`config.mk`:
```
export PLATFORM = ihp-sg13g2
export DESIGN_NAME = axi4_lite_interconnect_m1sn
export DESIGN_NICKNAME = d
export VERILOG_FILES = /design/src/rtl/axi4_lite_interconnect_m1sn.sv
export SDC_FILE = /design/constraint.sdc
export NUM_CORES = 1
export LEC_CHECK = 0
export ABC_AREA = 1
export BUFFER_PORTS_ARGS = -buffer_cell sg13g2_buf_2
export CAP_MARGIN = 5
export CORE_AREA = 20 20 232 235
export DETAILED_ROUTE_END_ITERATION = 16
export DIE_AREA = 0 0 252 255
export PLACE_DENSITY = 0.57
export SLEW_MARGIN = 20
export SYNTH_ARGS = -nofsm -noshare
export SYNTH_HDL_FRONTEND = slang
export SYNTH_SLANG_ARGS = --single-unit
export TNS_END_PERCENT = 50
```
`constraint.sdc`:
```
create_clock -name iCLK -period 2.1 [get_ports iCLK]
set_clock_uncertainty 0.05 [all_clocks]
set_input_delay 0.63 -clock iCLK [delete_from_list [all_inputs] [get_ports iCLK]]
set_output_delay 0.63 -clock iCLK [all_outputs]
set_load 0.005 [all_outputs]
```
`src/rtl/axi4_lite_interconnect_m1sn.sv`:
```
// 1-master / N-slave AXI4-Lite interconnect.
// Each master transaction is decoded against an inclusive [low, high] address
// window per slave and routed to that slave. Addresses outside every window are
// answered locally with DECERR. The write and read paths are independent, and
// each path has at most one transaction in flight.
//
// Write FSM
//   state     | meaning
//   WR_IDLE   | accepting AW, latch address and target slave
//   WR_ADDR   | presenting AW to the selected slave
//   WR_DATA   | passing W between master and the selected slave
//   WR_RESP   | passing B from the selected slave back to the master
//   WR_DERR_W | unmapped write, swallowing the W beat
//   WR_DERR_B | unmapped write, returning DECERR on B
// Read FSM
//   state     | meaning
//   RD_IDLE   | accepting AR, latch address and target slave
//   RD_ADDR   | presenting AR to the selected slave
//   RD_DATA   | passing R from the selected slave back to the master
//   RD_DERR   | unmapped read, returning zero data with DECERR
module axi4_lite_interconnect_m1sn #(
    parameter int NUM_SLAVES = 4,
    parameter int ADDR_WIDTH = 32,
    parameter int DATA_WIDTH = 32,
    parameter logic [NUM_SLAVES*ADDR_WIDTH-1:0] ADDR_LOW  = '0,
    parameter logic [NUM_SLAVES*ADDR_WIDTH-1:0] ADDR_HIGH = '0
) (
    input  logic                             iCLK,
    input  logic                             iRST,
    input  logic                             m_AWVALID,
    input  logic [ADDR_WIDTH-1:0]            m_AWADDR,
    output logic                             m_AWREADY,
    input  logic                             m_WVALID,
    input  logic [DATA_WIDTH-1:0]            m_WDATA,
    input  logic [DATA_WIDTH/8-1:0]          m_WSTRB,
    output logic                             m_WREADY,
    output logic                             m_BVALID,
    output logic [1:0]                       m_BRESP,
    input  logic                             m_BREADY,
    input  logic                             m_ARVALID,
    input  logic [ADDR_WIDTH-1:0]            m_ARADDR,
    output logic                             m_ARREADY,
    output logic                             m_RVALID,
    output logic [DATA_WIDTH-1:0]            m_RDATA,
    output logic [1:0]                       m_RRESP,
    input  logic                             m_RREADY,
    output logic [NUM_SLAVES-1:0]            s_AWVALID,
    output logic [NUM_SLAVES*ADDR_WIDTH-1:0] s_AWADDR,
    input  logic [NUM_SLAVES-1:0]            s_AWREADY,
    output logic [NUM_SLAVES-1:0]            s_WVALID,
    output logic [NUM_SLAVES*DATA_WIDTH-1:0] s_WDATA,
    output logic [NUM_SLAVES*DATA_WIDTH/8-1:0] s_WSTRB,
    input  logic [NUM_SLAVES-1:0]            s_WREADY,
    input  logic [NUM_SLAVES-1:0]            s_BVALID,
    input  logic [NUM_SLAVES*2-1:0]          s_BRESP,
    output logic [NUM_SLAVES-1:0]            s_BREADY,
    output logic [NUM_SLAVES-1:0]            s_ARVALID,
    output logic [NUM_SLAVES*ADDR_WIDTH-1:0] s_ARADDR,
    input  logic [NUM_SLAVES-1:0]            s_ARREADY,
    input  logic [NUM_SLAVES-1:0]            s_RVALID,
    input  logic [NUM_SLAVES*DATA_WIDTH-1:0] s_RDATA,
    input  logic [NUM_SLAVES*2-1:0]          s_RRESP,
    output logic [NUM_SLAVES-1:0]            s_RREADY
);

    localparam int SEL_WIDTH = (NUM_SLAVES > 1) ? $clog2(NUM_SLAVES) : 1;
    localparam logic [1:0] RESP_DECERR = 2'b11;

    typedef enum logic [2:0] {
        WR_IDLE, WR_ADDR, WR_DATA, WR_RESP, WR_DERR_W, WR_DERR_B
    } wr_state_t;

    typedef enum logic [1:0] {
        RD_IDLE, RD_ADDR, RD_DATA, RD_DERR
    } rd_state_t;

    wr_state_t wr_state, wr_next;
    rd_state_t rd_state, rd_next;
    logic [SEL_WIDTH-1:0]  wr_sel, rd_sel;
    logic [ADDR_WIDTH-1:0] awaddr_q, araddr_q;
    logic [SEL_WIDTH:0]    aw_dec, ar_dec;

    // Returns {hit, index}. Scanning from the top down lets the lowest index win
    // on overlapping windows. The window test is written as an offset compare so
    // a zero base does not turn into a degenerate "addr >= 0" comparison.
    function automatic logic [SEL_WIDTH:0] decode(input logic [ADDR_WIDTH-1:0] addr);
        logic [SEL_WIDTH:0]  res;
        logic [ADDR_WIDTH-1:0] lo, hi;
        res = '0;
        for (int k = NUM_SLAVES - 1; k >= 0; k--) begin
            lo = ADDR_LOW[k*ADDR_WIDTH +: ADDR_WIDTH];
            hi = ADDR_HIGH[k*ADDR_WIDTH +: ADDR_WIDTH];
            if ((lo <= hi) && ((addr - lo) <= (hi - lo)))
                res = {1'b1, SEL_WIDTH'(k)};
        end
        return res;
    endfunction

    assign aw_dec = decode(m_AWADDR);
    assign ar_dec = decode(m_ARADDR);

    assign s_AWADDR = {NUM_SLAVES{awaddr_q}};
    assign s_ARADDR = {NUM_SLAVES{araddr_q}};
    assign s_WDATA  = {NUM_SLAVES{m_WDATA}};
    assign s_WSTRB  = {NUM_SLAVES{m_WSTRB}};

    // Write path state, latched address and target slave.
    always_ff @(posedge iCLK) begin
        if (iRST) begin
            wr_state <= WR_IDLE;
            wr_sel   <= '0;
            awaddr_q <= '0;
        end else begin
            wr_state <= wr_next;
            if (wr_state == WR_IDLE && m_AWVALID) begin
                awaddr_q <= m_AWADDR;
                wr_sel   <= aw_dec[SEL_WIDTH-1:0];
            end
        end
    end

    // Write path next state and routing; READY is held low while reset is applied.
    always_comb begin
        wr_next   = wr_state;
        m_AWREADY = 1'b0;
        m_WREADY  = 1'b0;
        m_BVALID  = 1'b0;
        m_BRESP   = 2'b00;
        s_AWVALID = '0;
        s_WVALID  = '0;
        s_BREADY  = '0;
        case (wr_state)
            WR_IDLE: begin
                m_AWREADY = !iRST;
                if (m_AWVALID)
                    wr_next = aw_dec[SEL_WIDTH] ? WR_ADDR : WR_DERR_W;
            end
            WR_ADDR: begin
                s_AWVALID[wr_sel] = 1'b1;
                if (s_AWREADY[wr_sel])
                    wr_next = WR_DATA;
            end
            WR_DATA: begin
                s_WVALID[wr_sel] = m_WVALID;
                m_WREADY         = s_WREADY[wr_sel];
                if (m_WVALID && s_WREADY[wr_sel])
                    wr_next = WR_RESP;
            end
            WR_RESP: begin
                m_BVALID         = s_BVALID[wr_sel];
                m_BRESP          = s_BRESP[2*wr_sel +: 2];
                s_BREADY[wr_sel] = m_BREADY;
                if (s_BVALID[wr_sel] && m_BREADY)
                    wr_next = WR_IDLE;
            end
            WR_DERR_W: begin
                m_WREADY = 1'b1;
                if (m_WVALID)
                    wr_next = WR_DERR_B;
            end
            WR_DERR_B: begin
                m_BVALID = 1'b1;
                m_BRESP  = RESP_DECERR;
                if (m_BREADY)
                    wr_next = WR_IDLE;
            end
            default: wr_next = WR_IDLE;
        endcase
    end

    // Read path state, latched address and target slave.
    always_ff @(posedge iCLK) begin
        if (iRST) begin
            rd_state <= RD_IDLE;
            rd_sel   <= '0;
            araddr_q <= '0;
        end else begin
            rd_state <= rd_next;
            if (rd_state == RD_IDLE && m_ARVALID) begin
                araddr_q <= m_ARADDR;
                rd_sel   <= ar_dec[SEL_WIDTH-1:0];
            end
        end
    end

    // Read path next state and routing; READY is held low while reset is applied.
    always_comb begin
        rd_next   = rd_state;
        m_ARREADY = 1'b0;
        m_RVALID  = 1'b0;
        m_RDATA   = '0;
        m_RRESP   = 2'b00;
        s_ARVALID = '0;
        s_RREADY  = '0;
        case (rd_state)
            RD_IDLE: begin
                m_ARREADY = !iRST;
                if (m_ARVALID)
                    rd_next = ar_dec[SEL_WIDTH] ? RD_ADDR : RD_DERR;
            end
            RD_ADDR: begin
                s_ARVALID[rd_sel] = 1'b1;
                if (s_ARREADY[rd_sel])
                    rd_next = RD_DATA;
            end
            RD_DATA: begin
                m_RVALID         = s_RVALID[rd_sel];
                m_RDATA          = s_RDATA[DATA_WIDTH*rd_sel +: DATA_WIDTH];
                m_RRESP          = s_RRESP[2*rd_sel +: 2];
                s_RREADY[rd_sel] = m_RREADY;
                if (s_RVALID[rd_sel] && m_RREADY)
                    rd_next = RD_IDLE;
            end
            RD_DERR: begin
                m_RVALID = 1'b1;
                m_RRESP  = RESP_DECERR;
                if (m_RREADY)
                    rd_next = RD_IDLE;
            end
            default: rd_next = RD_IDLE;
        endcase
    end

endmodule

```
==> results.sh, run 1 <==
export IMPL_status="finished, violations left"
export IMPL_violations="fanout limit"
export IMPL_start_util=0.207
export IMPL_grt_pass1_wl_mm=42.0
export IMPL_period_minus_slack_ps=1860
export IMPL_finalInstanceArea_um2=11900
export IMPL_dpl_cell_area_um2=11100
export IMPL_netlist_top_cells_count="buf_1, inv_1, a21oi_1, dfrbpq_1, o21ai_1"
export IMPL_drive_above_1_share=0.439
export IMPL_syn_to_final_growth_pct=28.1
export IMPL_powerDensity_nw_per_um2=473
export IMPL_fin_util=0.266
export IMPL_cpMaxStageDelayCell="dfrbpq_1"
export IMPL_grt_ovfl_total=0
export IMPL_vdd_ir_drop_max_mv=7.26
export IMPL_drt_iter0_markers=175
export IMPL_postCtsResizedCells=0
export IMPL_seqCellArea_um2=3380
export IMPL_routed_wl_mm=29.8
export IMPL_max_cap_violations=0
export IMPL_seq_area_frac_synth=0.364
export IMPL_fp_coreArea_um2=44800
export IMPL_max_stage_delay_ps=250
export IMPL_critPathArrivalTime_ps=1180
export IMPL_cp_num_buf_inv=3
export IMPL_crit_required_ps=1420
export IMPL_p_switching_mw=1.52
export IMPL_rows=56
export IMPL_drv_fanout=1
export IMPL_fmax_ghz=0.538
export IMPL_cts_max_level=4
export IMPL_cp_top_family="buffers and inverters"
export IMPL_nWellTaps=0
export IMPL_path_class="flop to primary output"
export IMPL_swShare=0.269
export IMPL_slew_headroom=0.870
export IMPL_vias=4701
export IMPL_nNetsFinal=1283
export IMPL_grt_use_total=0.0595
export IMPL_multiInputGateArea_um2=2550
export IMPL_dp_cells=993
export IMPL_drc=0
export IMPL_grt_pass1_vias=5094
export IMPL_clkPwrFrac=0.295
export IMPL_synthFlopType="dfrbpq_1"
export IMPL_avgViaCountPerCell=4.60
export IMPL_grt_max_degree=17
export IMPL_dieHeight_um=255
export IMPL_synth_seq_cells=69
export IMPL_first_pass_iters=4
export IMPL_worstMarginPinSlew_ps=327
export IMPL_end_kind="primary output"
export IMPL_dp_hpwl_mm=26.0
export IMPL_clk_latency_ps=290
export IMPL_fin_cells=1021
export IMPL_cts_buffers_inserted=17
export IMPL_cts_buffer_depth=2
export IMPL_diodes=0
export IMPL_fill_cells=3169
export IMPL_yosysMostFrequentCell="buf_1"
export IMPL_io_pins=732
export IMPL_cp_common_cell="buf_1"
export IMPL_p_leak_nw=2120
export IMPL_startpoint_type="flop"
export IMPL_postCtsHoldBufs=0
export IMPL_metal3_usage=0.0966
export IMPL_dieArea_um2=64300
export IMPL_finalMaxSlewViolations=0
export IMPL_synth_area_leaders="dfrbpq_1, buf_1, a21oi_1"
export IMPL_avgSynthCellArea_um2=11.2
export IMPL_synth_top_cell_by_area="dfrbpq_1"
export IMPL_synthesis_area_um2=9290
export IMPL_cts_setup_buffers=0
export IMPL_seq_power_share=0.422
export IMPL_gp_congestion=0.635
export IMPL_finalCritPeriodShare=0.886
export IMPL_synth_warnings=1
export IMPL_finalSetupTns_ps=0
export IMPL_die_w_um=252
export IMPL_cts_tree="done"
export IMPL_crit_chain="nand2_1 -> buf_1 -> buf_1 -> nor2b_1 -> buf_2"
export IMPL_ant_nets=0
export IMPL_synth_cell_type_count=22
export IMPL_use_metal2=0.141
export IMPL_wl_per_cell_um=29.2
export IMPL_portBuffers=413
export IMPL_timing_final_hold_violations=0
export IMPL_grt_antenna_before_repair=0
export IMPL_clkSlewWorstSetupHoldPaths_ps=30
export IMPL_grtUsagemetal4=0.00586
export IMPL_internal_power_mw=4.11
export IMPL_combPwrFrac=0.283
export IMPL_rsz0062_at_grt="false"
export IMPL_cts_sinks=69
export IMPL_cts_root_buf="buf_8"
export IMPL_crit_fanout=8
export IMPL_yosys_area_top_type_share=0.364
export IMPL_min_delay_path_class="flop to flop"
export IMPL_grt_busiest_layer="Metal2"
export IMPL_setup_viol_count_final=0
export IMPL_synthCells=833
[cell type report]
class / count / share of cell area
timing repair buffer: 454 / 0.341
sequential: 69 / 0.284
multi-input combinational: 297 / 0.214
clock buffer: 17 / 0.0629
tie: 84 / 0.0512
inverter: 89 / 0.0418
clock inverter: 11 / 0.00503
[worst register-to-register path, delay by kind of cell, from the launching register on]
kind | cells | stage delay (ps)
compound gates | 2 | 190
simple gates | 3 | 350
flops | 1 | 220
buf+inv | 3 | 350
[routing by layer]
metal	wire [µm]	vias to the layer above
Metal1	-	2553
Metal5	0	-
Metal4	890	0
Metal2	15400	2025
Metal3	13500	123
[registers in the layout (all words and copies together) (netlist names)]
register	cells
awaddr_q	32
rd_state	2
wr_state	3
araddr_q	32
[cells by family (layout without fill, tap and decap cells)]
kind of cell	after synthesis	after routing	share of synthesized area
compound gates	141	141	0.138
flops	69	69	0.364
buf+inv	465	571	0.360
other cells	2	84	0.00156
simple gates	156	156	0.137
[metrics by stage]
step / worst slack (ps) / power, mW / hold slack, ps
global route: 104 / 5.96 / 285
finish: 240 / 5.63 / 271
global placement: 372 / 3.99 / 255
floorplan: 661 / 3.28 / 246
detailed placement: 352 / 4.01 / 263
CTS: 201 / 5.72 / 274
[power by group through the flow]
stage	sequential (mW)	combinational, mW	clock (mW)
3_3_place_gp	2.39	1.61	0
2_1_floorplan	2.33	0.951	0
3_5_place_dp	2.40	1.61	0
6_report	2.38	1.60	1.66
5_1_grt	2.42	1.77	1.78
4_1_cts	2.38	1.62	1.72
[final timing paths]
| check | startpoint | to | slack (ps) | cells past startpoint |
|---|---|---|---|---|
| setup reg to reg | wr_state[0] | awaddr_q[10] | 820 | 8 |
| hold reg to reg | awaddr_q[6] | awaddr_q[6] | 270 | 2 |
| hold / removal | awaddr_q[6] | awaddr_q[6] | 270 | 2 |
| setup / recovery | rd_state[1] | m_RDATA[5] | 240 | 5 |
[cells in the final DEF (no fill, tap or decap)]
master,count
buf_1,34
nand2_2,3
inv_4,1
inv_1,95
buf_16,16
a21oi_1,73
buf_8,1
dfrbpq_1,69
buf_2,420
or2_1,2
nor2_1,55
nand2_1,30
inv_2,4
tiehi,69
nor2_2,3
o21ai_1,68
nand2b_1,8
nor2b_1,37
nor3_1,6
and2_1,2
tielo,15
nand3_1,10
Note: power is estimated with default switching activity, not from simulation.
==> run 2, diff against run 1 <==
ABC_AREA = not set   (was 1)
CORE_AREA = 20 20 230 233   (was 20 20 232 235)
DIE_AREA = 0 0 250 253   (was 0 0 252 255)
==> results.sh, run 2 <==
export IMPL_status="finished, violations left"
export IMPL_violations="fanout limit"
export IMPL_nNetsFinal=1208
export IMPL_gp_congestion=0.619
export IMPL_total_power_mw=4.85
export IMPL_drt_iter0_markers=144
export IMPL_synth_area_leaders="dfrbpq_1, buf_1, nand2_1"
export IMPL_finalSetupTns_ps=0
export IMPL_synth_compound_area_frac=0.104
export IMPL_setup_viol_count_final=0
export IMPL_max_cap_violations=0
export IMPL_fp_coreArea_um2=43600
export IMPL_postCtsResizedCells=0
export IMPL_rows=55
export IMPL_seq_power_share=0.432
export IMPL_internal_power_mw=3.68
export IMPL_slew_headroom=0.886
export IMPL_clk_latency_ps=300
export IMPL_synthXorXnorAreaFrac=0
export IMPL_cts_setup_buffers=0
export IMPL_crit_required_ps=1420
export IMPL_vdd_ir_drop_max_mv=6.06
export IMPL_grt_pass1_wl_mm=43.2
export IMPL_largest_registers="araddr_q (32), awaddr_q (32), wr_state (3)"
export IMPL_synth_comb_area_leader="buffers and inverters"
export IMPL_io_pins=732
export IMPL_metal2_length_mm=16.4
export IMPL_dieArea_um2=63300
export IMPL_dieHeight_um=253
export IMPL_synth_seq_cells=69
export IMPL_avgViaCountPerCell=4.90
export IMPL_finalInstanceArea_um2=11800
export IMPL_avgSynthCellArea_um2=12.0
export IMPL_seq_area_frac_synth=0.368
export IMPL_worstMarginPinSlew_ps=285
export IMPL_fill_cells=3054
export IMPL_p_switching_mw=1.18
export IMPL_end_kind="primary output"
export IMPL_cts_max_level=4
export IMPL_cts_tree="done"
export IMPL_yosys_area_top_type_share=0.368
export IMPL_seqCellArea_um2=3380
export IMPL_drive_above_1_share=0.529
export IMPL_portBuffers=413
export IMPL_first_pass_iters=4
export IMPL_fmax_ghz=0.520
export IMPL_min_delay_path_class="flop to flop"
export IMPL_drc=0
export IMPL_dpl_cell_area_um2=11000
export IMPL_grt_ovfl_total=0
export IMPL_wl_per_cell_um=34.3
export IMPL_die_w_um=250
export IMPL_yosys_area_share_simple=0.208
export IMPL_drv_fanout=1
export IMPL_dp_hpwl_mm=28.7
export IMPL_combPwrFrac=0.226
export IMPL_finalMaxSlewViolations=0
export IMPL_routed_wl_mm=32.5
export IMPL_grt_max_degree=17
export IMPL_synthCells=764
export IMPL_dr_wl_metal3_mm=16.0
export IMPL_ant_nets=0
export IMPL_grt_antenna_before_repair=0
export IMPL_crit_fanout=8
export IMPL_postCtsHoldBufs=0
export IMPL_diodes=0
export IMPL_grt_use_total=0.0636
export IMPL_synth_top_cell_by_area="dfrbpq_1"
export IMPL_start_util=0.211
export IMPL_clkPwrFrac=0.341
export IMPL_path_class="flop to primary output"
export IMPL_synthFlopType="dfrbpq_1"
export IMPL_powerDensity_nw_per_um2=411
export IMPL_cts_buffers_inserted=17
export IMPL_final_common_cell="buf_2"
export IMPL_vias=4634
export IMPL_layout_common_cells="buf_2, nand2_1, dfrbpq_1, tiehi, a21oi_1"
export IMPL_startpoint_type="flop"
export IMPL_wl_metal4_um=96
export IMPL_rsz0062_at_grt="false"
export IMPL_critPathArrivalTime_ps=1240
export IMPL_finalCritPeriodShare=0.916
export IMPL_period_minus_slack_ps=1920
export IMPL_nWellTaps=0
export IMPL_fin_util=0.271
export IMPL_synthesis_area_um2=9190
export IMPL_syn_to_final_growth_pct=28.4
export IMPL_grt_pass1_vias=4847
export IMPL_cts_sinks=69
export IMPL_yosysMostFrequentCell="buf_1"
export IMPL_swShare=0.242
export IMPL_cts_root_buf="buf_8"
export IMPL_cts_buffer_depth=2
export IMPL_synthMuxAreaShare=0.00197
export IMPL_clkSlewWorstSetupHoldPaths_ps=30
export IMPL_synth_cell_type_count=31
export IMPL_multiInputGateArea_um2=2880
export IMPL_p_leak_nw=2050
export IMPL_netlist_top_cells_count="buf_1, nand2_1, dfrbpq_1, a21oi_1, and2_1"
export IMPL_synth_warnings=1
export IMPL_finalHoldWorstSlack_ps=281
export IMPL_timing_final_hold_violations=0
## run 2: changes by cell type in the layout (fill, tap and decap cells not counted), moves of 31 or more
cell	delta
o21ai_1	-62
nand2_1	+71
nor2_1	-47
and2_1	+33
inv_1	-77
nor2b_1	-31
## run 2: cells by family (layout without fill, tap and decap cells)
group / count (synthesis) / in the layout
compound gates: 85 / 85
flops: 69 / 69
other cells: 2 / 84
buf+inv: 389 / 489
simple gates: 218 / 218
mux: 1 / 1
## run 2: layer usage
layer | vias up | global-route usage | part of all wire
Metal5 | - | 0 | 0.00015
Metal4 | 2 | 0 | 0.0030
Metal3 | 33 | 0.113 | 0.49
Metal2 | 2199 | 0.144 | 0.50
Metal1 | 2400 | - | -
## run 2: cell type report
cell class / instances / share of cell area
Timing Repair Buffer: 454 / 0.346
Multi-Input combinational cell: 304 / 0.244
Clock buffer: 17 / 0.0635
Clock inverter: 11 / 0.00507
Sequential cell: 69 / 0.286
Inverter: 7 / 0.00323
Tie cell: 84 / 0.0517
## run 2: final timing paths
check	start	endpoint	cells after the start	slack [ps]
min	araddr_q[30]	araddr_q[30]	2	280
min reg2reg	araddr_q[30]	araddr_q[30]	2	280
max reg2reg	wr_state[1]	awaddr_q[22]	6	750
max	rd_state[1]	m_RDATA[30]	5	180
## run 2: critical path, cell delays in order (launching register included)
cell      delay [ps]
dfrbpq_1         190
nor2b_1          220
buf_2            170
buf_1            160
and2_1           120
buf_2             80
## run 2: power groups by stage
| stage | sequential [mW] | combinational [mW] | clock (mW) |
|---|---|---|---|
| final | 2.10 | 1.10 | 1.66 |
| after global routing | 2.12 | 1.20 | 1.77 |
| after CTS | 2.10 | 1.11 | 1.71 |
| after detailed placement | 2.12 | 1.11 | 0 |
| after global placement | 2.11 | 1.10 | 0 |
| after floorplan | 2.08 | 0.713 | 0 |
## run 2: per-stage QoR
step                std cells  worst slack, ps
global route              946             4.36
finish                    946              177
floorplan                 846              440
detailed placement        918              269
CTS                       946              119
global placement          918              284
==> run 3, diff against run 2 <==
RECOVER_POWER = 25   (was not set)
SKIP_CTS_REPAIR_TIMING = 1   (was not set)
==> results.sh, run 3 (synthesis results as in run 2) <==
export IMPL_nWellTaps=0
export IMPL_critPathLaunch="rd_state[1]"
export IMPL_cp_top_family="buffers and inverters"
export IMPL_timing_final_hold_violations=0
export IMPL_crit_fanout=8
export IMPL_max_stage_delay_ps=220
export IMPL_clkPwrFrac=0.341
export IMPL_gp_congestion=0.619
export IMPL_worstMarginPinSlew_ps=285
export IMPL_critPathArrivalTime_ps=1240
export IMPL_nNetsFinal=1208
export IMPL_start_util=0.211
export IMPL_combPwrFrac=0.226
export IMPL_cp_num_buf_inv=3
export IMPL_cts_buffer_depth=2
export IMPL_path_class="flop to primary output"
export IMPL_period_minus_slack_ps=1920
export IMPL_dieHeight_um=253
export IMPL_multiInputGateArea_um2=2880
export IMPL_io_pins=732
export IMPL_p_switching_mw=1.17
export IMPL_ant_nets=0
export IMPL_dp_cells=918
export IMPL_cts_tree="done"
export IMPL_clk_latency_ps=300
export IMPL_fin_cells=946
export IMPL_setup_viol_count_final=0
export IMPL_slew_headroom=0.886
export IMPL_crit_chain="nor2b_1 -> buf_2 -> buf_1 -> and2_1 -> buf_2"
export IMPL_wl_per_cell_um=34.3
export IMPL_grt_ovfl_total=0
export IMPL_largest_registers="araddr_q (32), awaddr_q (32), wr_state (3)"
export IMPL_rows=55
export IMPL_routed_wl_mm=32.5
export IMPL_final_common_cell="buf_2"
export IMPL_startpoint_type="flop"
export IMPL_avgViaCountPerCell=4.91
export IMPL_metal2_length_mm=16.3
export IMPL_holdCritStartpoint="araddr_q[30]"
export IMPL_fmax_ghz=0.520
export IMPL_grt_antenna_before_repair=0
export IMPL_finalCritPeriodShare=0.915
export IMPL_portBuffers=413
export IMPL_status="finished, violations left"
export IMPL_cts_root_buf="buf_8"
export IMPL_seqCellArea_um2=3380
export IMPL_cts_buffers_inserted=17
export IMPL_grt_pass1_wl_mm=43.2
export IMPL_first_pass_iters=4
export IMPL_vdd_ir_drop_max_mv=6.07
export IMPL_drv_fanout=1
export IMPL_drive_above_1_share=0.525
export IMPL_min_delay_path_class="flop to flop"
export IMPL_cp_common_cell="buf_2"
export IMPL_fill_cells=3058
export IMPL_fp_coreArea_um2=43600
export IMPL_swShare=0.242
export IMPL_max_cap_violations=0
export IMPL_diodes=0
export IMPL_dieArea_um2=63300
export IMPL_rr_startpoint="wr_state[1]"
export IMPL_p_leak_nw=2050
export IMPL_end_kind="primary output"
export IMPL_internal_power_mw=3.67
export IMPL_crit_required_ps=1420
export IMPL_rsz0062_at_grt="false"
export IMPL_seq_power_share=0.433
export IMPL_vias=4647
export IMPL_violations="fanout limit"
export IMPL_drc=0
export IMPL_dr_wl_metal3_mm=16.0
export IMPL_wl_metal4_um=106
export IMPL_drt_iter0_markers=149
export IMPL_layout_common_cells="buf_2, nand2_1, dfrbpq_1, tiehi, a21oi_1"
export IMPL_cts_max_level=4
export IMPL_clkSlewWorstSetupHoldPaths_ps=30
export IMPL_grt_pass1_vias=4847
export IMPL_cts_sinks=69
export IMPL_cpMaxStageDelayCell="nor2b_1"
export IMPL_die_w_um=250
export IMPL_syn_to_final_growth_pct=28.2
export IMPL_grt_use_total=0.0636
export IMPL_grt_max_degree=17
export IMPL_powerDensity_nw_per_um2=412
export IMPL_finalMaxSlewViolations=0
export IMPL_dp_hpwl_mm=28.7
export IMPL_finalSetupTns_ps=0
[run 3: path summary, 6_finish.rpt]
| path | to | slack [ps] | depth (start not counted) |
|---|---|---|---|
| max | m_RDATA[30] | 180 | 5 |
| max reg2reg | awaddr_q[22] | 760 | 6 |
| min reg2reg | araddr_q[30] | 280 | 2 |
| min | araddr_q[30] | 280 | 2 |
[run 3: worst register-to-register path, stage by stage, from the launching register on]
cell and delay, ps:
dfrbpq_1 230, buf_2 150, nor4_2 140, buf_1 210, buf_1 280, nand2_2 110
a21oi_2 60
[run 3: final cells by class]
type                       instances  share of cell area
sequential                        69               0.287
clock inverter                    11             0.00508
timing repair buffer             454               0.345
clock buffer                      17              0.0636
multi-input combinational        304               0.244
tie                               84              0.0518
inverter                           7             0.00323
[run 3: stage by stage]
stage	power [mW]	util	setup WS [ps]	area [µm²]	hold WS (ps)
after floorplan	2.79	-	440	9790	259
after global placement	3.22	0.252	284	11000	271
after detailed placement	3.23	0.252	269	11000	276
after CTS	4.92	0.271	119	11800	285
after global routing	5.08	0.270	4.36	11800	306
final	4.85	0.270	178	11800	281
[run 3: layer usage]
metal,part of all wire,up-vias,global-route usage
Metal4,0.0033,2,0
Metal3,0.49,35,0.113
Metal1,-,2400,-
Metal2,0.50,2210,0.144
Metal5,0.00015,-,0
[run 3: power by group through the flow]
| stage | combinational (mW) | sequential (mW) | clock, mW |
|---|---|---|---|
| 4_1_cts | 1.11 | 2.10 | 1.71 |
| 5_1_grt | 1.20 | 2.12 | 1.77 |
| 6_report | 1.09 | 2.10 | 1.66 |
| 3_5_place_dp | 1.11 | 2.12 | 0 |
| 2_1_floorplan | 0.713 | 2.08 | 0 |
| 3_3_place_gp | 1.10 | 2.11 | 0 |
